===== config.mk =====
export PLATFORM = ihp-sg13g2
export DESIGN_NAME = d_mem_ctrl_flat
export DESIGN_NICKNAME = d
export VERILOG_FILES = /design/src/rtl/d_mem_pkg.sv /design/src/rtl/d_mem_ctrl_if.sv /design/src/rtl/d_mem_ext.sv /design/src/rtl/d_mem_ctrl.sv /design/src/flat_wrapper.sv
export SDC_FILE = /design/constraint.sdc
export NUM_CORES = 2
export LEC_CHECK = 0
export BUFFER_PORTS_ARGS = -buffer_cell sg13g2_buf_1
export CORE_MARGIN = 30
export CORE_UTILIZATION = 62
export CTS_CLUSTER_SIZE = 8
export DETAILED_ROUTE_END_ITERATION = 16
export PLACE_DENSITY = 0.83
export SYNTH_ARGS = -nofsm -noshare
export SYNTH_HDL_FRONTEND = slang
export SYNTH_SLANG_ARGS = --single-unit

===== constraint.sdc =====
create_clock -name clk -period 2.1 [get_ports clk]
set_input_delay 0 -clock clk [delete_from_list [all_inputs] [get_ports clk]]
set_output_delay 0 -clock clk [all_outputs]
set_load 0.05 [all_outputs]

===== src/rtl/d_mem_pkg.sv =====
// Shared types and constants for the data-memory controller.
package d_mem_pkg;

    localparam int unsigned BUS_WIDTH      = 32;
    localparam int unsigned BYTES_PER_WORD = 4;
    localparam int unsigned OFFSET_W       = 2;

    localparam logic [1:0] BYTE         = 2'b00;
    localparam logic [1:0] HALF_WORD    = 2'b01;
    localparam logic [1:0] WORD         = 2'b10;
    localparam logic [1:0] SIZE_ILLEGAL = 2'b11;

    typedef enum logic [0:0] {
        StIdle,
        StSplit
    } state_e;

    // Byte-lane mask of an access starting at lane 0.
    function automatic logic [BYTES_PER_WORD-1:0] size_mask(input logic [1:0] size);
        case (size)
            BYTE:      return 4'b0001;
            HALF_WORD: return 4'b0011;
            default:   return 4'b1111;
        endcase
    endfunction

endpackage


===== src/rtl/d_mem_ctrl_if.sv =====
// Request/response bus between a core load-store unit and d_mem_ctrl.
interface d_mem_ctrl_if;
    import d_mem_pkg::*;

    logic                 req_valid;
    logic                 req_ready;
    logic [BUS_WIDTH-1:0] req_addr;
    logic                 req_wr_en;
    logic [BUS_WIDTH-1:0] req_wr_data;
    logic [1:0]           req_size;
    logic                 req_sz_ex;
    logic                 rsp_valid;
    logic [BUS_WIDTH-1:0] rsp_data;
    logic                 rsp_err;

    modport master (
        output req_valid, req_addr, req_wr_en, req_wr_data, req_size, req_sz_ex,
        input  req_ready, rsp_valid, rsp_data, rsp_err
    );

    modport slave (
        input  req_valid, req_addr, req_wr_en, req_wr_data, req_size, req_sz_ex,
        output req_ready, rsp_valid, rsp_data, rsp_err
    );

endinterface


===== src/rtl/d_mem_ext.sv =====
// Load formatter: merges two words, selects the addressed lanes and applies
// sign or zero extension.
module d_mem_ext
    import d_mem_pkg::*;
(
    input  logic [BUS_WIDTH-1:0] lo_word,
    input  logic [BUS_WIDTH-1:0] hi_word,
    input  logic [1:0]           offset,
    input  logic [1:0]           size,
    input  logic                 sz_ex,
    output logic [BUS_WIDTH-1:0] data
);

    logic [BUS_WIDTH-1:0] aligned;

    always_comb begin
        // hi_word only carries real bytes for word-crossing loads.
        aligned = 32'({hi_word, lo_word} >> {offset, 3'b000});
        case (size)
            BYTE:      data = {{24{sz_ex & aligned[7]}}, aligned[7:0]};
            HALF_WORD: data = {{16{sz_ex & aligned[15]}}, aligned[15:0]};
            default:   data = aligned;
        endcase
    end

endmodule


===== src/rtl/d_mem_ctrl.sv =====
// Data-memory controller: byte/half/word array plus memory-mapped IO registers.
// Define D_MEM_MISALIGN_EN to support misaligned array accesses (split in two cycles).
module d_mem_ctrl
    import d_mem_pkg::*;
#(
    parameter int unsigned DEPTH_WORDS = 64,
    parameter int unsigned IO_CHANNELS = 4,
    parameter int unsigned IO_BASE     = 256
) (
    input  logic                             clk,
    input  logic                             rst,
    d_mem_ctrl_if.slave                      bus,
    output logic [BUS_WIDTH*IO_CHANNELS-1:0] mem_map_io
);

    localparam int unsigned IDX_W       = $clog2(DEPTH_WORDS);
    localparam int unsigned ARRAY_BYTES = BYTES_PER_WORD * DEPTH_WORDS;
    localparam int unsigned IO_END      = IO_BASE + BYTES_PER_WORD * IO_CHANNELS;
    localparam int unsigned IO_IDX_W    = (IO_CHANNELS > 1) ? $clog2(IO_CHANNELS) : 1;

    logic [BUS_WIDTH-1:0] mem [DEPTH_WORDS];
    logic [BUS_WIDTH-1:0] io_q [IO_CHANNELS];

    logic                 rsp_valid_q;
    logic                 rsp_err_q;
    logic [BUS_WIDTH-1:0] rsp_data_q;

    logic                 accept;
    logic                 in_array;
    logic                 in_io;
    logic                 err;
    logic                 split;
    logic [OFFSET_W-1:0]  off;
    logic [IDX_W-1:0]     idx;
    logic [IO_IDX_W-1:0]  io_idx;
    logic [3:0]           lo_mask;
    logic [BUS_WIDTH-1:0] lo_wdata;

    logic                 mem_we;
    logic [IDX_W-1:0]     mem_widx;
    logic [3:0]           mem_mask;
    logic [BUS_WIDTH-1:0] mem_wdata;

    logic [BUS_WIDTH-1:0] ext_lo;
    logic [BUS_WIDTH-1:0] ext_hi;
    logic [BUS_WIDTH-1:0] ext_data;
    logic [1:0]           ext_off;
    logic [1:0]           ext_size;
    logic                 ext_sx;

`ifdef D_MEM_MISALIGN_EN
    state_e               state_q;
    logic                 ready_q;
    logic [IDX_W-1:0]     hold_idx_q;
    logic [1:0]           hold_off_q;
    logic [1:0]           hold_size_q;
    logic                 hold_sx_q;
    logic                 hold_wr_q;
    logic [3:0]           hold_mask_q;
    logic [BUS_WIDTH-1:0] hold_wdata_q;
    logic [BUS_WIDTH-1:0] hold_lo_q;
    logic                 cross;
    logic [IDX_W-1:0]     idx_next;
    logic [3:0]           hi_mask;
    logic [BUS_WIDTH-1:0] hi_wdata;
`else
    logic                 misalign;
`endif

    always_comb begin
        off      = bus.req_addr[1:0];
        idx      = bus.req_addr[IDX_W+1:2];
        io_idx   = IO_IDX_W'((bus.req_addr - IO_BASE) >> 2);
        in_array = bus.req_addr < ARRAY_BYTES;
        in_io    = (bus.req_addr >= IO_BASE) && (bus.req_addr < IO_END);
        accept   = bus.req_valid && bus.req_ready;
        err      = 1'b0;
        split    = 1'b0;
`ifdef D_MEM_MISALIGN_EN
        cross    = ((bus.req_size == WORD) && (off != 2'd0)) ||
                   ((bus.req_size == HALF_WORD) && (off == 2'd3));
        idx_next = idx + IDX_W'(1);
        {hi_mask, lo_mask}   = {4'b0000, size_mask(bus.req_size)} << off;
        {hi_wdata, lo_wdata} = {32'h0, bus.req_wr_data} << {off, 3'b000};
`else
        misalign = ((bus.req_size == HALF_WORD) && off[0]) ||
                   ((bus.req_size == WORD) && (off != 2'd0));
        lo_mask  = size_mask(bus.req_size) << off;
        lo_wdata = bus.req_wr_data << {off, 3'b000};
`endif
        if (bus.req_size == SIZE_ILLEGAL) begin
            err = 1'b1;
        end else if (in_io) begin
            err = (bus.req_size != WORD) || (off != 2'd0);
        end else if (in_array) begin
`ifdef D_MEM_MISALIGN_EN
            // Second half must also land inside the array.
            err   = cross && (idx == IDX_W'(DEPTH_WORDS - 1));
            split = cross && !err;
`else
            err = misalign;
`endif
        end else begin
            err = 1'b1;
        end
    end

    // Single write port: lower word at acceptance, upper word during the split cycle.
    always_comb begin
        mem_we    = accept && bus.req_wr_en && in_array && !err;
        mem_widx  = idx;
        mem_mask  = lo_mask;
        mem_wdata = lo_wdata;
`ifdef D_MEM_MISALIGN_EN
        if (state_q == StSplit) begin
            mem_we    = hold_wr_q;
            mem_widx  = hold_idx_q;
            mem_mask  = hold_mask_q;
            mem_wdata = hold_wdata_q;
        end
`endif
    end

    always_ff @(posedge clk) begin
        if (mem_we) begin
            for (int b = 0; b < 4; b++) begin
                if (mem_mask[b]) mem[mem_widx][8*b +: 8] <= mem_wdata[8*b +: 8];
            end
        end
    end

    always_comb begin
        ext_lo   = mem[idx];
        ext_hi   = '0;
        ext_off  = off;
        ext_size = bus.req_size;
        ext_sx   = bus.req_sz_ex;
`ifdef D_MEM_MISALIGN_EN
        if (state_q == StSplit) begin
            ext_lo   = hold_lo_q;
            ext_hi   = mem[hold_idx_q];
            ext_off  = hold_off_q;
            ext_size = hold_size_q;
            ext_sx   = hold_sx_q;
        end
`endif
    end

    d_mem_ext u_ext (
        .lo_word (ext_lo),
        .hi_word (ext_hi),
        .offset  (ext_off),
        .size    (ext_size),
        .sz_ex   (ext_sx),
        .data    (ext_data)
    );

    always_ff @(posedge clk or negedge rst) begin
        if (!rst) begin
            rsp_valid_q <= 1'b0;
            rsp_err_q   <= 1'b0;
            rsp_data_q  <= '0;
            for (int unsigned k = 0; k < IO_CHANNELS; k++) io_q[k] <= '0;
`ifdef D_MEM_MISALIGN_EN
            state_q      <= StIdle;
            ready_q      <= 1'b1;
            hold_idx_q   <= '0;
            hold_off_q   <= '0;
            hold_size_q  <= '0;
            hold_sx_q    <= 1'b0;
            hold_wr_q    <= 1'b0;
            hold_mask_q  <= '0;
            hold_wdata_q <= '0;
            hold_lo_q    <= '0;
`endif
        end else begin
            rsp_valid_q <= 1'b0;
            rsp_err_q   <= 1'b0;
            rsp_data_q  <= '0;
            if (accept) begin
                if (err) begin
                    rsp_valid_q <= 1'b1;
                    rsp_err_q   <= 1'b1;
`ifdef D_MEM_MISALIGN_EN
                end else if (split) begin
                    state_q      <= StSplit;
                    ready_q      <= 1'b0;
                    hold_idx_q   <= idx_next;
                    hold_off_q   <= off;
                    hold_size_q  <= bus.req_size;
                    hold_sx_q    <= bus.req_sz_ex;
                    hold_wr_q    <= bus.req_wr_en;
                    hold_mask_q  <= hi_mask;
                    hold_wdata_q <= hi_wdata;
                    hold_lo_q    <= ext_lo;
`endif
                end else begin
                    rsp_valid_q <= 1'b1;
                    if (in_io) begin
                        if (bus.req_wr_en) io_q[io_idx] <= bus.req_wr_data;
                        else               rsp_data_q   <= io_q[io_idx];
                    end else if (!bus.req_wr_en) begin
                        rsp_data_q <= ext_data;
                    end
                end
            end
`ifdef D_MEM_MISALIGN_EN
            // No request can be accepted here, so this never overlaps the branch above.
            if (state_q == StSplit) begin
                state_q     <= StIdle;
                ready_q     <= 1'b1;
                rsp_valid_q <= 1'b1;
                rsp_data_q  <= hold_wr_q ? '0 : ext_data;
            end
`endif
        end
    end

`ifdef D_MEM_MISALIGN_EN
    assign bus.req_ready = ready_q;
`else
    assign bus.req_ready = 1'b1;
`endif
    assign bus.rsp_valid = rsp_valid_q;
    assign bus.rsp_err   = rsp_err_q;
    assign bus.rsp_data  = rsp_data_q;

    for (genvar k = 0; k < IO_CHANNELS; k++) begin : g_io
        assign mem_map_io[BUS_WIDTH*k +: BUS_WIDTH] = io_q[k];
    end

endmodule

===== src/flat_wrapper.sv =====
// flat-port wrapper written by rule: the top's interface ports become plain ports
module d_mem_ctrl_flat import d_mem_pkg::*;
#(
    parameter int unsigned DEPTH_WORDS = 64,
    parameter int unsigned IO_CHANNELS = 4,
    parameter int unsigned IO_BASE     = 256
)
  (clk, rst, mem_map_io, bus_req_valid, bus_req_addr, bus_req_wr_en, bus_req_wr_data, bus_req_size, bus_req_sz_ex, bus_req_ready, bus_rsp_valid, bus_rsp_data, bus_rsp_err);
  d_mem_ctrl_if bus_i ();
  input  logic clk;
  input  logic rst;
  output logic [BUS_WIDTH*IO_CHANNELS-1:0] mem_map_io;
  input wire logic [$bits(bus_i.req_valid)-1:0] bus_req_valid;
  input wire logic [$bits(bus_i.req_addr)-1:0] bus_req_addr;
  input wire logic [$bits(bus_i.req_wr_en)-1:0] bus_req_wr_en;
  input wire logic [$bits(bus_i.req_wr_data)-1:0] bus_req_wr_data;
  input wire logic [$bits(bus_i.req_size)-1:0] bus_req_size;
  input wire logic [$bits(bus_i.req_sz_ex)-1:0] bus_req_sz_ex;
  output wire logic [$bits(bus_i.req_ready)-1:0] bus_req_ready;
  output wire logic [$bits(bus_i.rsp_valid)-1:0] bus_rsp_valid;
  output wire logic [$bits(bus_i.rsp_data)-1:0] bus_rsp_data;
  output wire logic [$bits(bus_i.rsp_err)-1:0] bus_rsp_err;
  assign bus_i.req_valid = bus_req_valid;
  assign bus_i.req_addr = bus_req_addr;
  assign bus_i.req_wr_en = bus_req_wr_en;
  assign bus_i.req_wr_data = bus_req_wr_data;
  assign bus_i.req_size = bus_req_size;
  assign bus_i.req_sz_ex = bus_req_sz_ex;
  assign bus_req_ready = bus_i.req_ready;
  assign bus_rsp_valid = bus_i.rsp_valid;
  assign bus_rsp_data = bus_i.rsp_data;
  assign bus_rsp_err = bus_i.rsp_err;
  d_mem_ctrl #(.DEPTH_WORDS(DEPTH_WORDS), .IO_CHANNELS(IO_CHANNELS), .IO_BASE(IO_BASE)) u_core (.clk(clk), .rst(rst), .bus(bus_i), .mem_map_io(mem_map_io));
endmodule

## Word-level counts from Yosys, hierarchy flattened

Memory sizes are Yosys's and may differ from the RTL's.
Cells that the tools add are included.

- Register bits: 162
- Memories kept: 1
- Output and inout bits: 163
- Bits of input ports: 71
- RAM bits: 2048

- Shifts and indexed selects: 3
- Eq/ne operators: 4
- Reduce and logical (&&, ||, !) cells: 13
- Mux-type cells: 31
- Order comparisons: 5
- Add/subtract/negate cells: 1
- Bitwise logic cells: 4

Memories:

| memory | words | bits a word | rd ports | clocked after Yosys merged registers in | write ports | RTL line | source |
|---|---|---|---|---|---|---|---|
| u_core.mem | 64 | 32 | 1 | 0 | 1 | d_mem_ctrl.sv:21 | `logic [BUS_WIDTH-1:0] mem [DEPTH_WORDS];` |

Operators by type and width:

| kind | number |
|---|---|
| two-way mux 32 bit | 8 |
| bitwise mux 128 bit | 1 |
| binary-select mux 32 bit (select 2 bit) | 1 |
| demux 32 bit (select 2 bit) | 1 |
| less-than comparator 32 x 9 -> 1 bit, second input constant | 2 |
| one-hot mux 32 bit (2 select lines) | 1 |
| >= comparator 32 x 9 -> 1 bit, second input constant | 1 |
| << shifter 32 x 5 -> 32 bit | 1 |
| right shift 32 x 5 -> 32 bit | 1 |
| two-way mux 1 bit | 18 |
| one-hot mux 4 bit (2 select lines) | 1 |
| logical AND 1 bit | 7 |
| == test 2 bit, second input constant | 2 |
| AND reduction 4 bit | 1 |
| << shifter 4 x 2 -> 4 bit | 1 |
| subtractor 4 x 1 -> 4 bit, second input constant | 1 |
| >= comparator 3 bit, second input constant | 1 |
| less-than comparator 3 x 1 -> 1 bit, second input constant | 1 |
| NOT 2 -> 3 bit | 1 |
| AND 1 bit | 2 |
| == test 2 x 1 -> 1 bit, second input constant | 1 |
| zero test 2 bit | 1 |
| logical OR 1 bit | 2 |
| inequality test 2 bit, second input constant | 1 |
| 3 further kinds | 3 |

## Longest topological paths before layout

- Depth after elaboration: 10
- Depth in mapped cells: 16
- Mapped depth without buffers: 9

## By module

A second synthesis with hierarchy kept.

- Cell total of the unflattened synthesis: 7158
- Area total of the unflattened synthesis: 197160.6 µm²

By module, submodules not included:

| module | times used | seq. area each (µm²) | cells an instance | area an instance (µm²) |
|---|---|---|---|---|
| d_mem_ctrl | 1 | 108265.2 | 7065 | 195117.6 |
| d_mem_ext | 1 | 0.0 | 93 | 2043.0 |

## Worst setup path before layout

Ideal clock, no wire load.

- Path kind: input-to-reg
- Start: input port bus_req_addr[2]
- End: register u_core.rsp_data_q[6], in the netlist u_core.bus.rsp_data[6]
- Path buffers: 7
- Stages on the path: 13
- Path slack: 0.523 ns
- Arrival: 1.458 ns
- Cells stage by stage: buf_8 -> buf_8 -> buf_8 -> buf_8 -> buf_8 -> buf_8 -> buf_4 -> mux4_1 -> mux2_1 -> a221oi_1 -> a21o_1 -> a221oi_1 -> a21o_1

- Cells in the longest elaborated chain, start to end: 9
- Elaborated cells between the ends (all ways): 20
- Those cells by class: 1 x add/sub; 3 x order compare; 1 x shift; 12 x mux; 1 x bitwise; 1 x reduce/logical; 1 x memory

RTL lines:

| what | RTL line | source |
|---|---|---|
| start: declaration | flat_wrapper.sv:14 | `input wire logic [$bits(bus_i.req_addr)-1:0] bus_req_addr;` |
| branches (longest 7 deep; another with memory (64 x 32 bit)) | - |  |
| two-way mux 32 bit * | d_mem_ctrl.sv:181 | `if (err) begin` |
| two-way mux 32 bit * | d_mem_ctrl.sv:180 | `if (accept) begin` |
| end signal: assignment | d_mem_ctrl.sv:201 | `else rsp_data_q <= io_q[io_idx];` |
| end signal: assignment | d_mem_ctrl.sv:203 | `rsp_data_q <= ext_data;` |
| end: declaration | d_mem_ctrl.sv:26 | `logic [BUS_WIDTH-1:0] rsp_data_q;` |

Mark *: on every way between the ends. The select of a mux whose other input is x is not followed.
A chain may end at the register's enable or synchronous reset.

## Final worst setup path

- Start: input port bus_req_addr[2]
- End: register u_core.rsp_data_q[3], in the netlist u_core.bus.rsp_data[3]

The elaborated chain is that of the path after synthesis.

==> summary.txt <==
Power and ir drop
  – Static Leak: 6950 nW
  – Peak VDD IR: around 24 mV
  – Total Power: ~100 mW
  – Pwr Density: between 400 and 500 nW/um^2

Timing
  – Max-fanout violation count: 1
  – RSZ-0062 raised after global routing: yes
  – Minimum clock period: about 2.3 ns
  – Final Setup Violations: 14
  – Max Clk Rate: between 0.4 and 0.5 GHz
  – Crit share post-route: 1.08
  – Slew HR: 0.667
  – Clock Skew: 0.0250 ns
  – Final WS setup: -0.162 ns
  – Fin. max-slew vios: 0
  – Fin. Hold Viols: 0
  – Slew @ Worst Pin: between 0.8 and 0.9 ns

Global routing
  – GR Util All Layers: 0.172
  – First-pass GRT wire length: ~750000 um
  – Grt ovf: 0
  – Initial antenna violation count: 0
  – Vias in the first global route: 84100
  – Largest net degree at the start of global routing: 17

Setup path
  – R2R Setup Slk: -0.12 ns
  – Worst R2R Start: u_core.mem[46][11]
  – Startpoint types: input pin
  – Data arrival time of the worst path: 2.61 ns
  – R2r endpoint: u_core.bus.rsp_data[3]
  – Crit-path cells: buf_1, buf_8, buf_8, buf_2, nor2b_1, and2_1, buf_8, buf_4, a22oi_1, nand4_1, a221oi_1, buf_4, nor2_1, o21ai_1, a21oi_2, a21o_1
  – Crit-path most repeated cell: buf_8
  – Worst Setup End Kind: flop
  – Crit path kind: in2reg
  – Worst r2r path cells: 10
  – Worst path required time: 2.45 ns
  – CP peak stage delay: a little over 0.7 ns
  – Worst-path fanout max: 8
  – Crit-path slowest cell: a221oi_1

Routing
  – WL Metal2: around 240000 um
  – Drt pass-1 iters: 8
  – 1st-iter DRT viols: between 9000 and 10000
  – Drt total wl: 537000 um
  – DR vias: about 90000
  – Vias/cell: 7.16
  – Metal4 wire length: between 60000 and 70000 um
  – Residual DRC count: 0
  – Average wire per standard cell: about 43 um
  – WL Metal3: approximately 220000 um
  – Routed Antenna Nets: 0

Synth
  – Cell taking the most area after synthesis: dfrbpq_1
  – Count leader, synth: dfrbpq_1
  – Post-Syn Area: 195000 um^2
  – Synth top area share: 0.556
  – Syn Area/Cell: about 22 um^2
  – Flops & latches, synth: ~2200
  – Synth Flop Type: dfrbpq_1
  – Netlist cell types: 36
  – Sequential cell area fraction in the yosys report: 0.556
  – Mapped Cells: slightly below 9000
  – Commonest cells in the netlist: dfrbpq_1 (2210), nand2_1 (1827), o21ai_1 (1580)
  – Top post-synthesis cells by area: dfrbpq_1 (56%), mux2_1 (9.0%), mux4_1 (8.6%), o21ai_1 (7.4%), nand2_1 (6.8%)
  – Yosys warns: 1

Final layout
  – Share of layout cells above drive strength 1: 0.115
  – Storage element area: around 110000 um^2
  – Fin cells: 12500
  – Footprint of the multi-input gates: 70500 um^2
  – # fillers: 10700
  – Fin nets: between 10000 and 15000
  – Area grow syn2layout: 21.3%

Clocking
  – CTS tree: built
  – CTS Buffer Depth: 4
  – Clk slew on worst S/H paths: approximately 0.03 ns
  – Sink Count: 2210
  – CTS H-tree depth: 6
  – Clock Root Buffer: buf_16
  – Worst-Skew Late Latency: roughly 0.47 ns
  – Cts bufs inserted: roughly 360

Placement
  – Placed Cells: ~12000
  – Gp weighted congestion: 0.618
  – Setup Slack @ Placement: -0.489 ns
  – Hpwl dp: around 380000 um
  – Number of port buffers: around 230

Min path
  – HP Class: in2reg
  – Hold EP: u_core.mem_map_io[121]
  – Hold_sp: bus_req_wr_data[25]
  – Worst hold path stage count: 3

Status
  – Violated checks: fanout limit, setup timing
  – Status: complete, but fails checks

Floorplan
  – Die W: 620 um
  – Top Ports: 234
  – Cell Rows: 148
  – Core area: 313000 um^2
  – Die area: roughly 380000 um^2
  – Tap cells: 0
  – Initial core utilization: 0.621
  – DIE HEIGHT: between 600 and 700 um

Flow run
  – Maxcap violations: 0
flip-flops by register name (all words and copies together) (netlist names):
signal and count:
u_core.bus.rsp_err 1, u_core.mem 2048, u_core.bus.rsp_data 32, u_core.bus.rsp_valid 1
u_core.mem_map_io 128
worst max-delay path: cells and delay by family:
family                 cells  cell delay, ns
AO/OA/AOI/OAI              5            1.15
AND/OR/NAND/NOR            4            0.47
buffers and inverters      7            0.97
logic make-up after synthesis:
family | count (synthesis) | share of synthesized area
compound gates | 1913 | 0.0924
buf+inv | 1076 | 0.0812
flops | 2210 | 0.556
mux | 1407 | 0.176
other cells | 1 | 0.0000373
simple gates | 2344 | 0.0936
layout make-up:
cell class	instances	area share
flip-flops and latches	2210	0.459
inverters	18	0.000438
tie cells	2049	0.0630
multi-input cells	5664	0.299
clock buffers	402	0.0773
repair buffers	2201	0.101
diodes	2	0.0000461
stage by stage:
stage                     TNS, ns  area (um^2)  utilization  hold WS [ns]
after global routing       -0.182       236000        0.754        0.0844
after global placement      -6.34       217000        0.693         0.162
after detailed placement    -7.81       217000        0.693         0.176
final                      -0.760       236000        0.754         0.210
after floorplan                 0       209000            -        0.0322
after CTS                       0       236000        0.753        0.0132
timing repair:
item                                    4_1_cts  5_1_grt
resized for setup                             0       13
endpoints found under the setup margin        0       20
setup buffers                                 0        1
hold buffers                                 45        0
hold endpoints to repair                    196        0
where the power goes:
part,internal [mW],total [mW],switching [mW]
sequential,57.0,57.0,0.000349
clock,27.8,41.8,13.9
combinational,1.76,4.40,2.64
total,86.6,103,16.6
layer usage:
layer	share of wire	up-vias	track usage
Metal3	0.41	7446	0.253
Metal4	0.13	283	0.0306
Metal2	0.46	43400	0.420
Metal1	-	38700	-
Metal5	0.0059	-	0.00155
cell usage in the layout (no fill, tap or decap), types with 142 or more instances in the layout:
master    Yosys  final
dfrbpq_1   2210   2208
tiehi         1   2049
nand2_1    1827   1825
o21ai_1    1580   1580
buf_1       296   1200
mux2_1      967    966
mux4_1      440    440
buf_16       12    411
buf_4       386    358
buf_2        82    345
buf_8       282    244
a22oi_1     142    142
worst max path at each step:
stage / depth (start not counted) / start / slack, ns / end
6_report: 16 / bus_req_addr[2] / -0.16 / u_core.bus.rsp_data[3]
5_1_grt: 10 / u_core.mem[47][11] / -0.09 / u_core.bus.rsp_data[3]
4_1_cts: 11 / u_core.mem[19][31] / 0.04 / u_core.bus.rsp_data[27]
3_5_place_dp: 13 / bus_req_addr[6] / -0.49 / u_core.bus.rsp_data[6]
3_3_place_gp: 14 / bus_req_addr[7] / -0.45 / u_core.bus.rsp_data[14]
2_1_floorplan: 13 / bus_req_addr[2] / 0.52 / u_core.bus.rsp_data[6]
Note: power is estimated with default switching activity, not from simulation.
